$ cat config.mk
export PLATFORM = asap7
export DESIGN_NAME = minmax_tracker_flat
export DESIGN_NICKNAME = d
export VERILOG_FILES = /design/src/rtl/minmax_tracker_pkg.sv /design/src/rtl/minmax_tracker_if.sv /design/src/rtl/minmax_tracker_mag_cmp_w.sv /design/src/rtl/minmax_tracker.sv /design/src/flat_wrapper.sv
export SDC_FILE = /design/constraint.sdc
export NUM_CORES = 1
export LEC_CHECK = 0
export BUFFER_PORTS_ARGS = -buffer_cell BUFx2_ASAP7_75t_R
export CAP_MARGIN = 20
export CORE_ASPECT_RATIO = 1.4
export CORE_MARGIN = 1.5
export CORE_UTILIZATION = 55
export CORNER = BC
export CTS_CLUSTER_DIAMETER = 20
export DETAILED_ROUTE_END_ITERATION = 7
export PLACE_DENSITY = 0.91
export RECOVER_POWER = 25
export SYNTH_ARGS = -nofsm -noshare
export SYNTH_HDL_FRONTEND = slang
export SYNTH_HIERARCHICAL = 1
export SYNTH_MINIMUM_KEEP_SIZE = 0
export SYNTH_SLANG_ARGS = --single-unit
$ cat constraint.sdc
# times in ps, capacitances in fF
create_clock -name clk -period 225 [get_ports clk]
set_input_delay 11.25 -clock clk [delete_from_list [all_inputs] [get_ports clk]]
set_output_delay 11.25 -clock clk [all_outputs]
set_load 2 [all_outputs]
$ cat src/rtl/minmax_tracker_pkg.sv
// Shared definitions for the min/max frame tracker: FSM state encoding and
// default sample geometry.
package minmax_tracker_pkg;

  localparam int W_DEFAULT   = 5;
  localparam int LEN_DEFAULT = 8;

  typedef enum logic [1:0] {
    IDLE  = 2'd0,
    FIRST = 2'd1,
    RUN   = 2'd2,
    DONE  = 2'd3
  } state_t;

endpackage : minmax_tracker_pkg

$ cat src/rtl/minmax_tracker_if.sv
// Sample-in / result-out handshake bundle for minmax_tracker, plus the
// frame start pulse and busy indication.
interface minmax_tracker_if #(
  parameter int W   = 5,
  parameter int LEN = 8
);

  logic                    start;
  logic                    in_valid;
  logic                    in_ready;
  logic [W-1:0]            in_data;
  logic                    out_valid;
  logic                    out_ready;
  logic [W-1:0]            out_max;
  logic [W-1:0]            out_min;
  logic [$clog2(LEN)-1:0]  out_max_idx;
  logic                    busy;

  // Driver side: produces samples and consumes results.
  modport master (
    output start, in_valid, in_data, out_ready,
    input  in_ready, out_valid, out_max, out_min, out_max_idx, busy
  );

  // Tracker side.
  modport slave (
    input  start, in_valid, in_data, out_ready,
    output in_ready, out_valid, out_max, out_min, out_max_idx, busy
  );

endinterface : minmax_tracker_if

$ cat src/rtl/minmax_tracker_mag_cmp_w.sv
// Unsigned W-bit magnitude compare. Exactly one of eq/gt/lt is high for any
// operand pair; a is compared against b.
module mag_cmp_w #(
  parameter int W = 5
) (
  input  logic [W-1:0] a_i,
  input  logic [W-1:0] b_i,
  output logic         eq_o,
  output logic         gt_o,
  output logic         lt_o
);

  assign eq_o = (a_i == b_i);
  assign gt_o = (a_i >  b_i);
  assign lt_o = (a_i <  b_i);

endmodule : mag_cmp_w

$ cat src/rtl/minmax_tracker.sv
// Frame-based running extremum tracker: accepts LEN unsigned samples, keeps
// the running max, min and first index of the max, and hands one registered
// result word to the consumer at end of frame.
module minmax_tracker
  import minmax_tracker_pkg::*;
#(
  parameter int W   = W_DEFAULT,
  parameter int LEN = LEN_DEFAULT
) (
  input logic              clk,
  input logic              reset,
  minmax_tracker_if.slave  bus
);

  localparam int IDX_W = $clog2(LEN);
  localparam int CNT_W = $clog2(LEN + 1);

  state_t             state_q, state_d;
  logic [CNT_W-1:0]   cnt_q, cnt_d;
  logic [W-1:0]       max_q, max_d;
  logic [W-1:0]       min_q, min_d;
  logic [IDX_W-1:0]   idx_q, idx_d;
  logic               out_valid_q, out_valid_d;

  logic eq_max, gt_max, lt_max;
  logic eq_min, gt_min, lt_min;
  logic accept;

  // in_data against the running maximum.
  mag_cmp_w #(.W(W)) u_cmp_max (
    .a_i  (bus.in_data),
    .b_i  (max_q),
    .eq_o (eq_max),
    .gt_o (gt_max),
    .lt_o (lt_max)
  );

  // in_data against the running minimum.
  mag_cmp_w #(.W(W)) u_cmp_min (
    .a_i  (bus.in_data),
    .b_i  (min_q),
    .eq_o (eq_min),
    .gt_o (gt_min),
    .lt_o (lt_min)
  );

  // Compare flags are one-hot; anything else means the comparator is broken.
  assert property (@(posedge clk) disable iff (reset)
                   $onehot({eq_max, gt_max, lt_max}) && $onehot({eq_min, gt_min, lt_min}));

  // Handshake and status are decoded from the state register only.
  assign bus.in_ready    = (state_q == FIRST) || (state_q == RUN);
  assign bus.busy        = (state_q != IDLE);
  assign bus.out_valid   = out_valid_q;
  assign bus.out_max     = max_q;
  assign bus.out_min     = min_q;
  assign bus.out_max_idx = idx_q;

  assign accept = bus.in_valid && bus.in_ready;

  // Next-state and datapath update for the frame FSM.
  always_comb begin
    // NOTE: every variable gets its hold value first so no path leaves it
    // unassigned, which would otherwise infer a latch.
    state_d = state_q;
    cnt_d   = cnt_q;
    max_d   = max_q;
    min_d   = min_q;
    idx_d   = idx_q;

    unique case (state_q)
      IDLE: begin
        if (bus.start) begin
          state_d = FIRST;
          cnt_d   = '0;
        end
      end
      FIRST: begin
        if (accept) begin
          max_d   = bus.in_data;
          min_d   = bus.in_data;
          idx_d   = '0;
          cnt_d   = CNT_W'(1);
          state_d = RUN;
        end
      end
      RUN: begin
        if (accept) begin
          // Strict compares: ties never move the extremes, so the earliest
          // index of the maximum is retained.
          if (gt_max) begin
            max_d = bus.in_data;
            idx_d = IDX_W'(cnt_q);
          end
          if (lt_min) begin
            min_d = bus.in_data;
          end
          cnt_d = cnt_q + CNT_W'(1);
          if (cnt_q == CNT_W'(LEN - 1)) begin
            state_d = DONE;
          end
        end
      end
      DONE: begin
        if (out_valid_q && bus.out_ready) begin
          state_d = IDLE;
        end
      end
      default: state_d = IDLE;
    endcase

    out_valid_d = (state_d == DONE);
  end

  // State, counter and result registers with synchronous reset.
  always_ff @(posedge clk) begin
    // NOTE: sequential state uses non-blocking assignments so every register
    // samples pre-edge values regardless of statement order.
    if (reset) begin
      state_q     <= IDLE;
      cnt_q       <= '0;
      max_q       <= '0;
      min_q       <= '0;
      idx_q       <= '0;
      out_valid_q <= 1'b0;
    end else begin
      state_q     <= state_d;
      cnt_q       <= cnt_d;
      max_q       <= max_d;
      min_q       <= min_d;
      idx_q       <= idx_d;
      out_valid_q <= out_valid_d;
    end
  end

endmodule : minmax_tracker
$ cat src/flat_wrapper.sv
// flat-port wrapper written by rule: the top's interface ports become plain ports
module minmax_tracker_flat import minmax_tracker_pkg::*;
#(
  parameter int W   = W_DEFAULT,
  parameter int LEN = LEN_DEFAULT
)
  (clk, reset, bus_start, bus_in_valid, bus_in_data, bus_out_ready, bus_in_ready, bus_out_valid, bus_out_max, bus_out_min, bus_out_max_idx, bus_busy);
  minmax_tracker_if #(.W(W), .LEN(LEN)) bus_i ();
  input logic clk;
  input logic reset;
  input wire logic [$bits(bus_i.start)-1:0] bus_start;
  input wire logic [$bits(bus_i.in_valid)-1:0] bus_in_valid;
  input wire logic [$bits(bus_i.in_data)-1:0] bus_in_data;
  input wire logic [$bits(bus_i.out_ready)-1:0] bus_out_ready;
  output wire logic [$bits(bus_i.in_ready)-1:0] bus_in_ready;
  output wire logic [$bits(bus_i.out_valid)-1:0] bus_out_valid;
  output wire logic [$bits(bus_i.out_max)-1:0] bus_out_max;
  output wire logic [$bits(bus_i.out_min)-1:0] bus_out_min;
  output wire logic [$bits(bus_i.out_max_idx)-1:0] bus_out_max_idx;
  output wire logic [$bits(bus_i.busy)-1:0] bus_busy;
  assign bus_i.start = bus_start;
  assign bus_i.in_valid = bus_in_valid;
  assign bus_i.in_data = bus_in_data;
  assign bus_i.out_ready = bus_out_ready;
  assign bus_in_ready = bus_i.in_ready;
  assign bus_out_valid = bus_i.out_valid;
  assign bus_out_max = bus_i.out_max;
  assign bus_out_min = bus_i.out_min;
  assign bus_out_max_idx = bus_i.out_max_idx;
  assign bus_busy = bus_i.busy;
  minmax_tracker #(.W(W), .LEN(LEN)) u_core (.clk(clk), .reset(reset), .bus(bus_i));
endmodule
==> run_results.csv, run 1 <==
group,metric,value,unit
outcome,status,"completed",
sta,rsz0062_at_grt,"false",
place,placed_cells,231,
cells_and_area,drive_above_1_share,38.92,%
floorplan,start_util,58.42,%
sta,maxSlewViolCount,0,
synth,ys_warn_count,35,
clocking,clock-sinks,20,
worst_setup_path,ff2ff_setup_slack,12,ps
synth,synth.net_count,173,
cells_and_area,layout_common_cells,"34 x INVx1, 29 x BUFx2, 20 x DFFHQNx1",
place,place_hpwl,314.1,um
clocking,cts.repair.resized,0,
clocking,cts_made_buffers,3,
sta,clock_skew,2.386,ps
route,final_antenna_net_count,0,
synth,avgSynthCellArea,0.1228,sq um
global_route,grt_start_max_net_pins,21,
power_and_ir_drop,powerDensity,13430,nW/um^2
power_and_ir_drop,cellLeakagePower,13.35,nW
sta,tightest_slew,82.94,ps
sta,slew_headroom,74.08,%
worst_setup_path,reg2regPathDepth,8,
global_route,grtUsageTotal,5.883,%
cells_and_area,area_delta_synth_final,13.69,%
clocking,post-cts-setup-buffers,0,
worst_setup_path,setup.worst_path.end_class,"flop",
clocking,clkTransAtPathRegs,23,ps
floorplan,die-height,10.14,um
route,drt_wl_total,381,um
route,viasPerCell,6.255,
global_route,overflow,0,
worst_setup_path,critPathMaxStageDelay,43,ps
route,wl_m2,126,um
place,globalplace.congestion,0.4927,
synth,syn_area,20.02,sq um
hold_path,min_from,"bus_start",
flow_run,drv_cap,0,
sta,whs,3.116,ps
worst_setup_path,cpMostUsedCell,"OA21x2",
clocking,clk_latency,33,ps
power_and_ir_drop,p_int,0.2065,mW
cells_and_area,utilization,66.43,%
floorplan,die_w,8.098,um
clocking,cts-root-buf,"BUFx2",
place,io_buffers,25,
cells_and_area,diodes,0,
power_and_ir_drop,irDropWorstVdd,4884,uV
sta,max_freq,4.697,GHz
route,vias,1470,
clocking,htree_levels,1,
floorplan,coreArea,34.26,sq um
worst_setup_path,cp_slowest_cell,"DFFHQNx1",
floorplan,dieArea,82.09,sq um
floorplan,rows,25,
hold_path,holdPathEnd,"u_core/state_q[0]",
clocking,hold_buffers,0,
power_and_ir_drop,power_frac_comb,31.8,%
clocking,cts_buffer_depth,2,
floorplan,boundaryPins,26,
global_route,grt_pass1_wl,635,um
cells_and_area,finalNetCount,197,
sta,fin_crit,212.9,ps
global_route,grt_pass1_vias,1473,
hold_path,hp-class,"in2reg",
route,drtIter0Drc,100,
sta,fin_tns_setup,0,ps
power_and_ir_drop,power_frac_clock,18.5,%
clocking,tritoncts,"done",
place,dpl_cell_area,22.47,sq um
worst_setup_path,path_class,"reg2reg",
worst_setup_path,crit_fanout,8,
cells_and_area,final_area,22.76,sq um
synth,synth_cells,163,
worst_setup_path,r2r-end,"u_core/bus.out_max[2]",
cells_and_area,final_common_cell,"INVx1",
sta,setup_viol,0,
worst_setup_path,critPathArrivalTime,236,ps
route,wl_per_cell,1.621,um
route,first_pass_iters,3,
worst_setup_path,cp_cell_sequence,"INVx1 -> XNOR2x1 -> OA211x2 -> OA21x2 -> OA21x2 -> AND3x2 -> OAI21x1 -> AOI211x1",
power_and_ir_drop,swShare,32.41,%
route,wl_m4,29,um
worst_setup_path,cp-start-kind,"flop",
power_and_ir_drop,power_frac_seq,49.7,%
worst_setup_path,r2r_start,"u_core/bus.out_max[4]",
sta,hold_viol_final,0,
worst_setup_path,cp.required,248,ps
hold_path,holdPathStages,4,
cells_and_area,fin_cells,235,
route,route.m3.wl,217,um
route,drc_errors,0,
worst_setup_path,setup.worst_path.start,"u_core/bus.out_max[4]",
power_and_ir_drop,switching_power,0.09905,mW
sta,fin_crit_sh,94.62,%
==> worst max-delay path: cells and delay by family (launching register included) <==
kind,cells,cell delay (ps)
xor+xnor,1,19
buf+inv,1,18
flops,1,43
simple gates,1,27
compound gates,5,94
==> area by class of cell <==
cell class / instances / area [sq um]
multi-input cells: 99 / 11.61
fillers: 181 / 11.50
flip-flops and latches: 20 / 5.832
repair buffers: 27 / 1.983
inverters: 36 / 1.662
well taps: 50 / 1.458
clock buffers: 3 / 0.2187
==> state kept, by name, summed over array words and instances (netlist names) <==
name and cells:
u_core/state_q 2, u_core/bus.out_min 5, u_core/cnt_q 4, u_core/bus.out_valid 1
u_core/bus.out_max_idx 3, u_core/bus.out_max 5
==> layer usage <==
layer  track usage [%]  up-vias  share of wire, %
M1                   -      598                 -
M2               10.70      784                33
M3               14.03       74                57
M4               1.629       14               7.6
M5               1.679        0               1.8
M6                   0        0                 0
M7                   0        -                 0
==> power by group through the flow <==
stage	clock (mW)	sequential (mW)	combinational, mW
floorplan	0	0.155	0.0823
global placement	0	0.157	0.0945
detailed placement	0	0.157	0.0969
CTS	0.0576	0.152	0.0972
global route	0.0616	0.152	0.102
finish	0.0564	0.152	0.0973
==> per-stage QoR <==
stage	total power, mW	setup WS, ps
after floorplan	0.2378	17.25
after global placement	0.2515	17.13
after detailed placement	0.2542	9.503
after CTS	0.3066	12.15
after global routing	0.3158	6.547
final	0.3056	12.10
==> worst max path at each step <==
stage | end | slack (ps) | cells after the start
after floorplan | u_core/bus.out_max[0] | 17 | 8
after global placement | u_core/bus.out_max_idx[1] | 17 | 8
after detailed placement | u_core/bus.out_max_idx[2] | 10 | 8
after CTS | u_core/bus.out_max[2] | 12 | 8
after global routing | u_core/bus.out_max[3] | 7 | 8
final | u_core/bus.out_max[2] | 12 | 8
(Power assumes the default switching activity.)
==> run 2: changes to the inputs <==
--- a/config.mk
+++ b/config.mk
@@ -13,7 +13,8 @@
 export CORNER = BC
 export CTS_CLUSTER_DIAMETER = 20
 export DETAILED_ROUTE_END_ITERATION = 7
-export PLACE_DENSITY = 0.91
+export GPL_TIMING_DRIVEN = 1
+export PLACE_DENSITY = 0.89
 export RECOVER_POWER = 25
 export SYNTH_ARGS = -nofsm -noshare
 export SYNTH_HDL_FRONTEND = slang
==> run 2 against run 1 <==
  * Cell area rose by 0.51%
  * Combinational power fell by 0.8%
  * Total power rose by 4.4%
  * First-iteration DRC count decreased by 49%
  * Die area unchanged
  * Non-clock buffer count is the same
  * Sequential share of layout area down 0.13 points
  * Largest cell class unchanged
  * Highest routed layer unchanged
==> run_results.csv, run 2 (synthesis results as in run 1) <==
group,metric,value,unit
clocking,tritoncts,"done",
sta,fin_crit,210.8,ps
clocking,cts-root-buf,"BUFx2",
sta,tightest_slew,80.87,ps
clocking,clock-sinks,20,
cells_and_area,final_area,22.88,sq um
sta,setup_viol,0,
cells_and_area,diodes,0,
route,drt_wl_total,357,um
outcome,status,"completed",
floorplan,start_util,58.42,%
sta,fin_tns_setup,0,ps
clocking,clk_latency,34,ps
cells_and_area,layout_common_cells,"34 x INVx1, 29 x BUFx2, 20 x DFFHQNx1",
sta,fin_crit_sh,93.68,%
floorplan,die-height,10.14,um
place,dpl_cell_area,22.47,sq um
route,drtIter0Drc,51,
worst_setup_path,crit_fanout,8,
cells_and_area,area_delta_synth_final,14.28,%
global_route,grt_pass1_vias,1436,
floorplan,coreArea,34.26,sq um
hold_path,hp-class,"in2reg",
cells_and_area,finalNetCount,197,
sta,hold_viol_final,0,
floorplan,die_w,8.098,um
global_route,grt_pass1_wl,611,um
worst_setup_path,setup.worst_path.end_class,"flop",
floorplan,rows,25,
floorplan,dieArea,82.09,sq um
clocking,htree_levels,1,
global_route,overflow,0,
power_and_ir_drop,irDropWorstVdd,5064,uV
sta,max_freq,4.744,GHz
flow_run,drv_cap,0,
global_route,grtUsageTotal,5.563,%
sta,maxSlewViolCount,0,
clocking,cts_buffer_depth,2,
route,vias,1422,
cells_and_area,drive_above_1_share,39.25,%
worst_setup_path,cp.required,249,ps
worst_setup_path,critPathArrivalTime,235,ps
route,route.m3.wl,196,um
route,final_antenna_net_count,0,
clocking,cts_made_buffers,3,
route,wl_per_cell,1.513,um
global_route,grt_start_max_net_pins,21,
route,drc_errors,0,
route,wl_m4,24,um
clocking,hold_buffers,0,
place,io_buffers,25,
sta,clock_skew,2.418,ps
power_and_ir_drop,cellLeakagePower,13.44,nW
cells_and_area,final_common_cell,"INVx1",
clocking,clkTransAtPathRegs,25,ps
place,place_hpwl,296.1,um
route,wl_m2,130,um
sta,slew_headroom,74.73,%
place,globalplace.congestion,0.4835,
power_and_ir_drop,powerDensity,13940,nW/um^2
sta,rsz0062_at_grt,"false",
floorplan,boundaryPins,26,
clocking,cts.repair.resized,0,
clocking,post-cts-setup-buffers,0,
worst_setup_path,path_class,"reg2reg",
worst_setup_path,cp-start-kind,"flop",
route,viasPerCell,6.025,
route,first_pass_iters,2,
==> run 2: worst max-delay path, cell delays in order (launching register included) <==
cell and delay, ps:
DFFHQNx1 43, INVx1 17, XNOR2x1 19, OA211x2 23, OA21x2 16, OA21x2 19
AND3x2 27, OAI21x1 22, AOI211x1 14
==> run 2: area by class of cell <==
class	instances	area, sq um
sequential	20	5.832
timing repair buffer	27	1.983
fill	189	11.39
tap	50	1.458
inverter	36	1.662
multi-input combinational	99	11.61
clock buffer	4	0.3353
==> run 2: per-stage QoR <==
stage | hold slack, ps | setup WS [ps] | util [%] | instances | power (mW)
after floorplan | 21.58 | 17.25 | - | 163 | 0.2378
after global placement | 39.35 | 16.45 | 65.57 | 231 | 0.2516
after detailed placement | 40.00 | 10.11 | 65.57 | 231 | 0.2538
after CTS | 0.8568 | 14.66 | 66.55 | 235 | 0.3190
after global routing | 1.995 | 8.014 | 66.77 | 236 | 0.3281
final | 2.460 | 14.22 | 66.77 | 236 | 0.3189
==> run 2: path summary, 6_finish.rpt <==
path	slack [ps]	to	startpoint	cells after the start
hold reg to reg	41	u_core/bus.out_min[0]	u_core/bus.out_min[0]	1
setup / recovery	14	u_core/bus.out_max[3]	u_core/bus.out_max[4]	8
setup reg to reg	14	u_core/bus.out_max[3]	u_core/bus.out_max[4]	8
hold / removal	2	u_core/state_q[0]	bus_start	4
==> run 2: power by group <==
part | total, mW | leakage (nW) | internal, mW | switching [mW]
logic | 0.0965 | 9.95 | 0.0437 | 0.0528
registers | 0.152 | 3.27 | 0.145 | 0.00710
clock network | 0.0707 | 0.217 | 0.0288 | 0.0419
total | 0.319 | 13.4 | 0.217 | 0.102
==> run 2: layer usage <==
layer / up-vias / global-route usage, % / share of wire [%]
M3: 49 / 12.63 / 55
M4: 11 / 1.629 / 6.7
M1: 597 / - / -
M5: 0 / 1.425 / 1.7
M6: 0 / 0 / 0
M7: - / 0 / 0
M2: 765 / 10.92 / 36
==> run 3: changes to the inputs <==
==> constraint.sdc (replaced) <==
# times in ps, capacitances in fF
create_clock -name clk -period 270 [get_ports clk]
set_input_delay 13.5 -clock clk [delete_from_list [all_inputs] [get_ports clk]]
set_output_delay 13.5 -clock clk [all_outputs]
set_load 2 [all_outputs]
==> run 3 against run 2 <==
  * Global-route usage about the same
  * Sequential power down 16%
  * Sequential cell count unchanged
  * Highest routed layer unchanged
  * First-iteration DRC count down 35%
  * Wire length up 3.6%
  * Largest power group unchanged
  * Critical path depth down 4
  * Count of clock-buffer cells in the layout down 1
  * Worst setup slack better by 43 ps
  * Sequential share of layout area up 0.31 points
  * Cell area down 1.2%
  * Total power down 20%
==> run_results.csv, run 3 (synthesis results as in run 1) <==
group,metric,value,unit
outcome,status,"completed",
worst_setup_path,cp_slowest_cell,"DFFHQNx1",
sta,fin_crit_sh,78.99,%
worst_setup_path,cp_cell_sequence,"INVx2 -> AND2x2 -> OR2x2 -> BUFx2",
worst_setup_path,cp-start-kind,"flop",
sta,max_freq,4.689,GHz
cells_and_area,layout_common_cells,"34 x INVx1, 28 x BUFx2, 20 x DFFHQNx1",
flow_run,drv_cap,0,
clocking,clkTransAtPathRegs,24,ps
global_route,grtUsageTotal,5.608,%
route,vias,1438,
sta,fin_crit,213.3,ps
cells_and_area,diodes,0,
clocking,htree_levels,1,
floorplan,boundaryPins,26,
sta,rsz0062_at_grt,"false",
sta,whs,3.921,ps
power_and_ir_drop,switching_power,0.08269,mW
sta,setup_viol,0,
place,globalplace.congestion,0.4855,
worst_setup_path,critPathMaxStageDelay,71,ps
route,drc_errors,0,
global_route,grt_start_max_net_pins,21,
clocking,tritoncts,"done",
cells_and_area,drive_above_1_share,38.25,%
floorplan,die_w,8.098,um
cells_and_area,multi_input_area,11.61,sq um
worst_setup_path,critPathArrivalTime,200,ps
cells_and_area,utilization,65.96,%
global_route,grt_pass1_wl,613,um
power_and_ir_drop,power_frac_seq,50.6,%
cells_and_area,final_area,22.60,sq um
worst_setup_path,cp.required,257,ps
clocking,post-cts-setup-buffers,0,
route,final_antenna_net_count,0,
place,io_buffers,25,
worst_setup_path,path_depth,4,
route,drtIter0Drc,33,
sta,tightest_slew,83.70,ps
hold_path,hp-class,"in2reg",
cells_and_area,area_delta_synth_final,12.89,%
clocking,clk_latency,33,ps
power_and_ir_drop,irDropWorstVdd,4205,uV
worst_setup_path,crit_fanout,14,
cells_and_area,fillCellCount,188,
clocking,clock-sinks,20,
route,wl_per_cell,1.588,um
power_and_ir_drop,powerDensity,11240,nW/um^2
sta,clock_skew,2.443,ps
worst_setup_path,reg2regPathDepth,8,
power_and_ir_drop,power_frac_comb,30.5,%
floorplan,start_util,58.42,%
worst_setup_path,cp_top_family,"flip-flops",
sta,hold_viol_final,0,
hold_path,holdPathStages,3,
floorplan,rows,25,
route,viasPerCell,6.172,
route,drt_wl_total,370,um
global_route,overflow,0,
floorplan,coreArea,34.26,sq um
cells_and_area,finalNetCount,195,
route,first_pass_iters,2,
power_and_ir_drop,report.power.total,0.2540,mW
sta,maxSlewViolCount,0,
cells_and_area,final_common_cell,"INVx1",
worst_setup_path,path_class,"reg2out",
clocking,cts_buffer_depth,2,
worst_setup_path,setup.worst_path.end_class,"primary output",
power_and_ir_drop,p_int,0.1713,mW
place,place_hpwl,302.9,um
power_and_ir_drop,swShare,32.56,%
floorplan,die-height,10.14,um
power_and_ir_drop,cellLeakagePower,13.22,nW
clocking,hold_buffers,0,
sta,slew_headroom,73.85,%
power_and_ir_drop,power_frac_clock,18.9,%
global_route,grt_pass1_vias,1413,
place,dpl_cell_area,22.38,sq um
clocking,cts.repair.resized,0,
floorplan,dieArea,82.09,sq um
worst_setup_path,path_buf_inv,2,
cells_and_area,regArea,5.832,sq um
clocking,cts-root-buf,"BUFx2",
clocking,cts_made_buffers,3,
sta,fin_tns_setup,0,ps
[run 3: cell count changes in the layout (fill, tap and decap cells not counted)]
| cell | change |
|---|---|
| BUFx2 | -1 |
| BUFx3 | -1 |
| BUFx4f | -1 |
[run 3: per-layer routing]
| layer | GRT usage [%] | up-vias | wire [um] |
|---|---|---|---|
| M2 | 10.28 | 759 | 128 |
| M4 | 1.728 | 12 | 29 |
| M3 | 13.54 | 72 | 206 |
| M5 | 1.120 | 0 | 5 |
| M6 | 0 | 0 | 0 |
| M1 | - | 595 | - |
| M7 | 0 | - | 0 |
[run 3: stage by stage]
step	worst slack, ps	cells
4_1_cts	58.66	233
6_report	56.74	233
3_3_place_gp	61.05	230
3_5_place_dp	55.34	230
2_1_floorplan	62.25	163
5_1_grt	50.67	233
[run 3: final cells by class]
class                           count  share of cell area, %
Inverter                           36                  7.355
Timing Repair Buffer               25                  8.065
Tap cell                           50                  6.452
Sequential cell                    20                  25.81
Clock buffer                        3                 0.9677
Multi-Input combinational cell     99                  51.35
[run 3: path summary, 6_finish.rpt]
kind	endpoint	start	slack, ps
max	bus_in_ready	u_core/state_q[0]	57
min	u_core/state_q[1]	bus_out_ready	4
max reg2reg	u_core/bus.out_max[0]	u_core/bus.out_max[4]	57
min reg2reg	u_core/bus.out_min[0]	u_core/bus.out_min[0]	41
[run 3: tightest hold or removal path: cells and delay by family]
| kind | cells | cell delay, ps |
|---|---|---|
| compound gates | 1 | 21 |
| buf+inv | 1 | 11 |
| simple gates | 1 | 5 |
[run 3: power by group through the flow]
stage                     registers [mW]  logic (mW)  clock network [mW]
after global placement             0.133      0.0761                   0
after global routing               0.129      0.0814              0.0507
final                              0.128      0.0776              0.0480
after detailed placement           0.133      0.0778                   0
after CTS                          0.128      0.0780              0.0481
after floorplan                    0.130      0.0686                   0
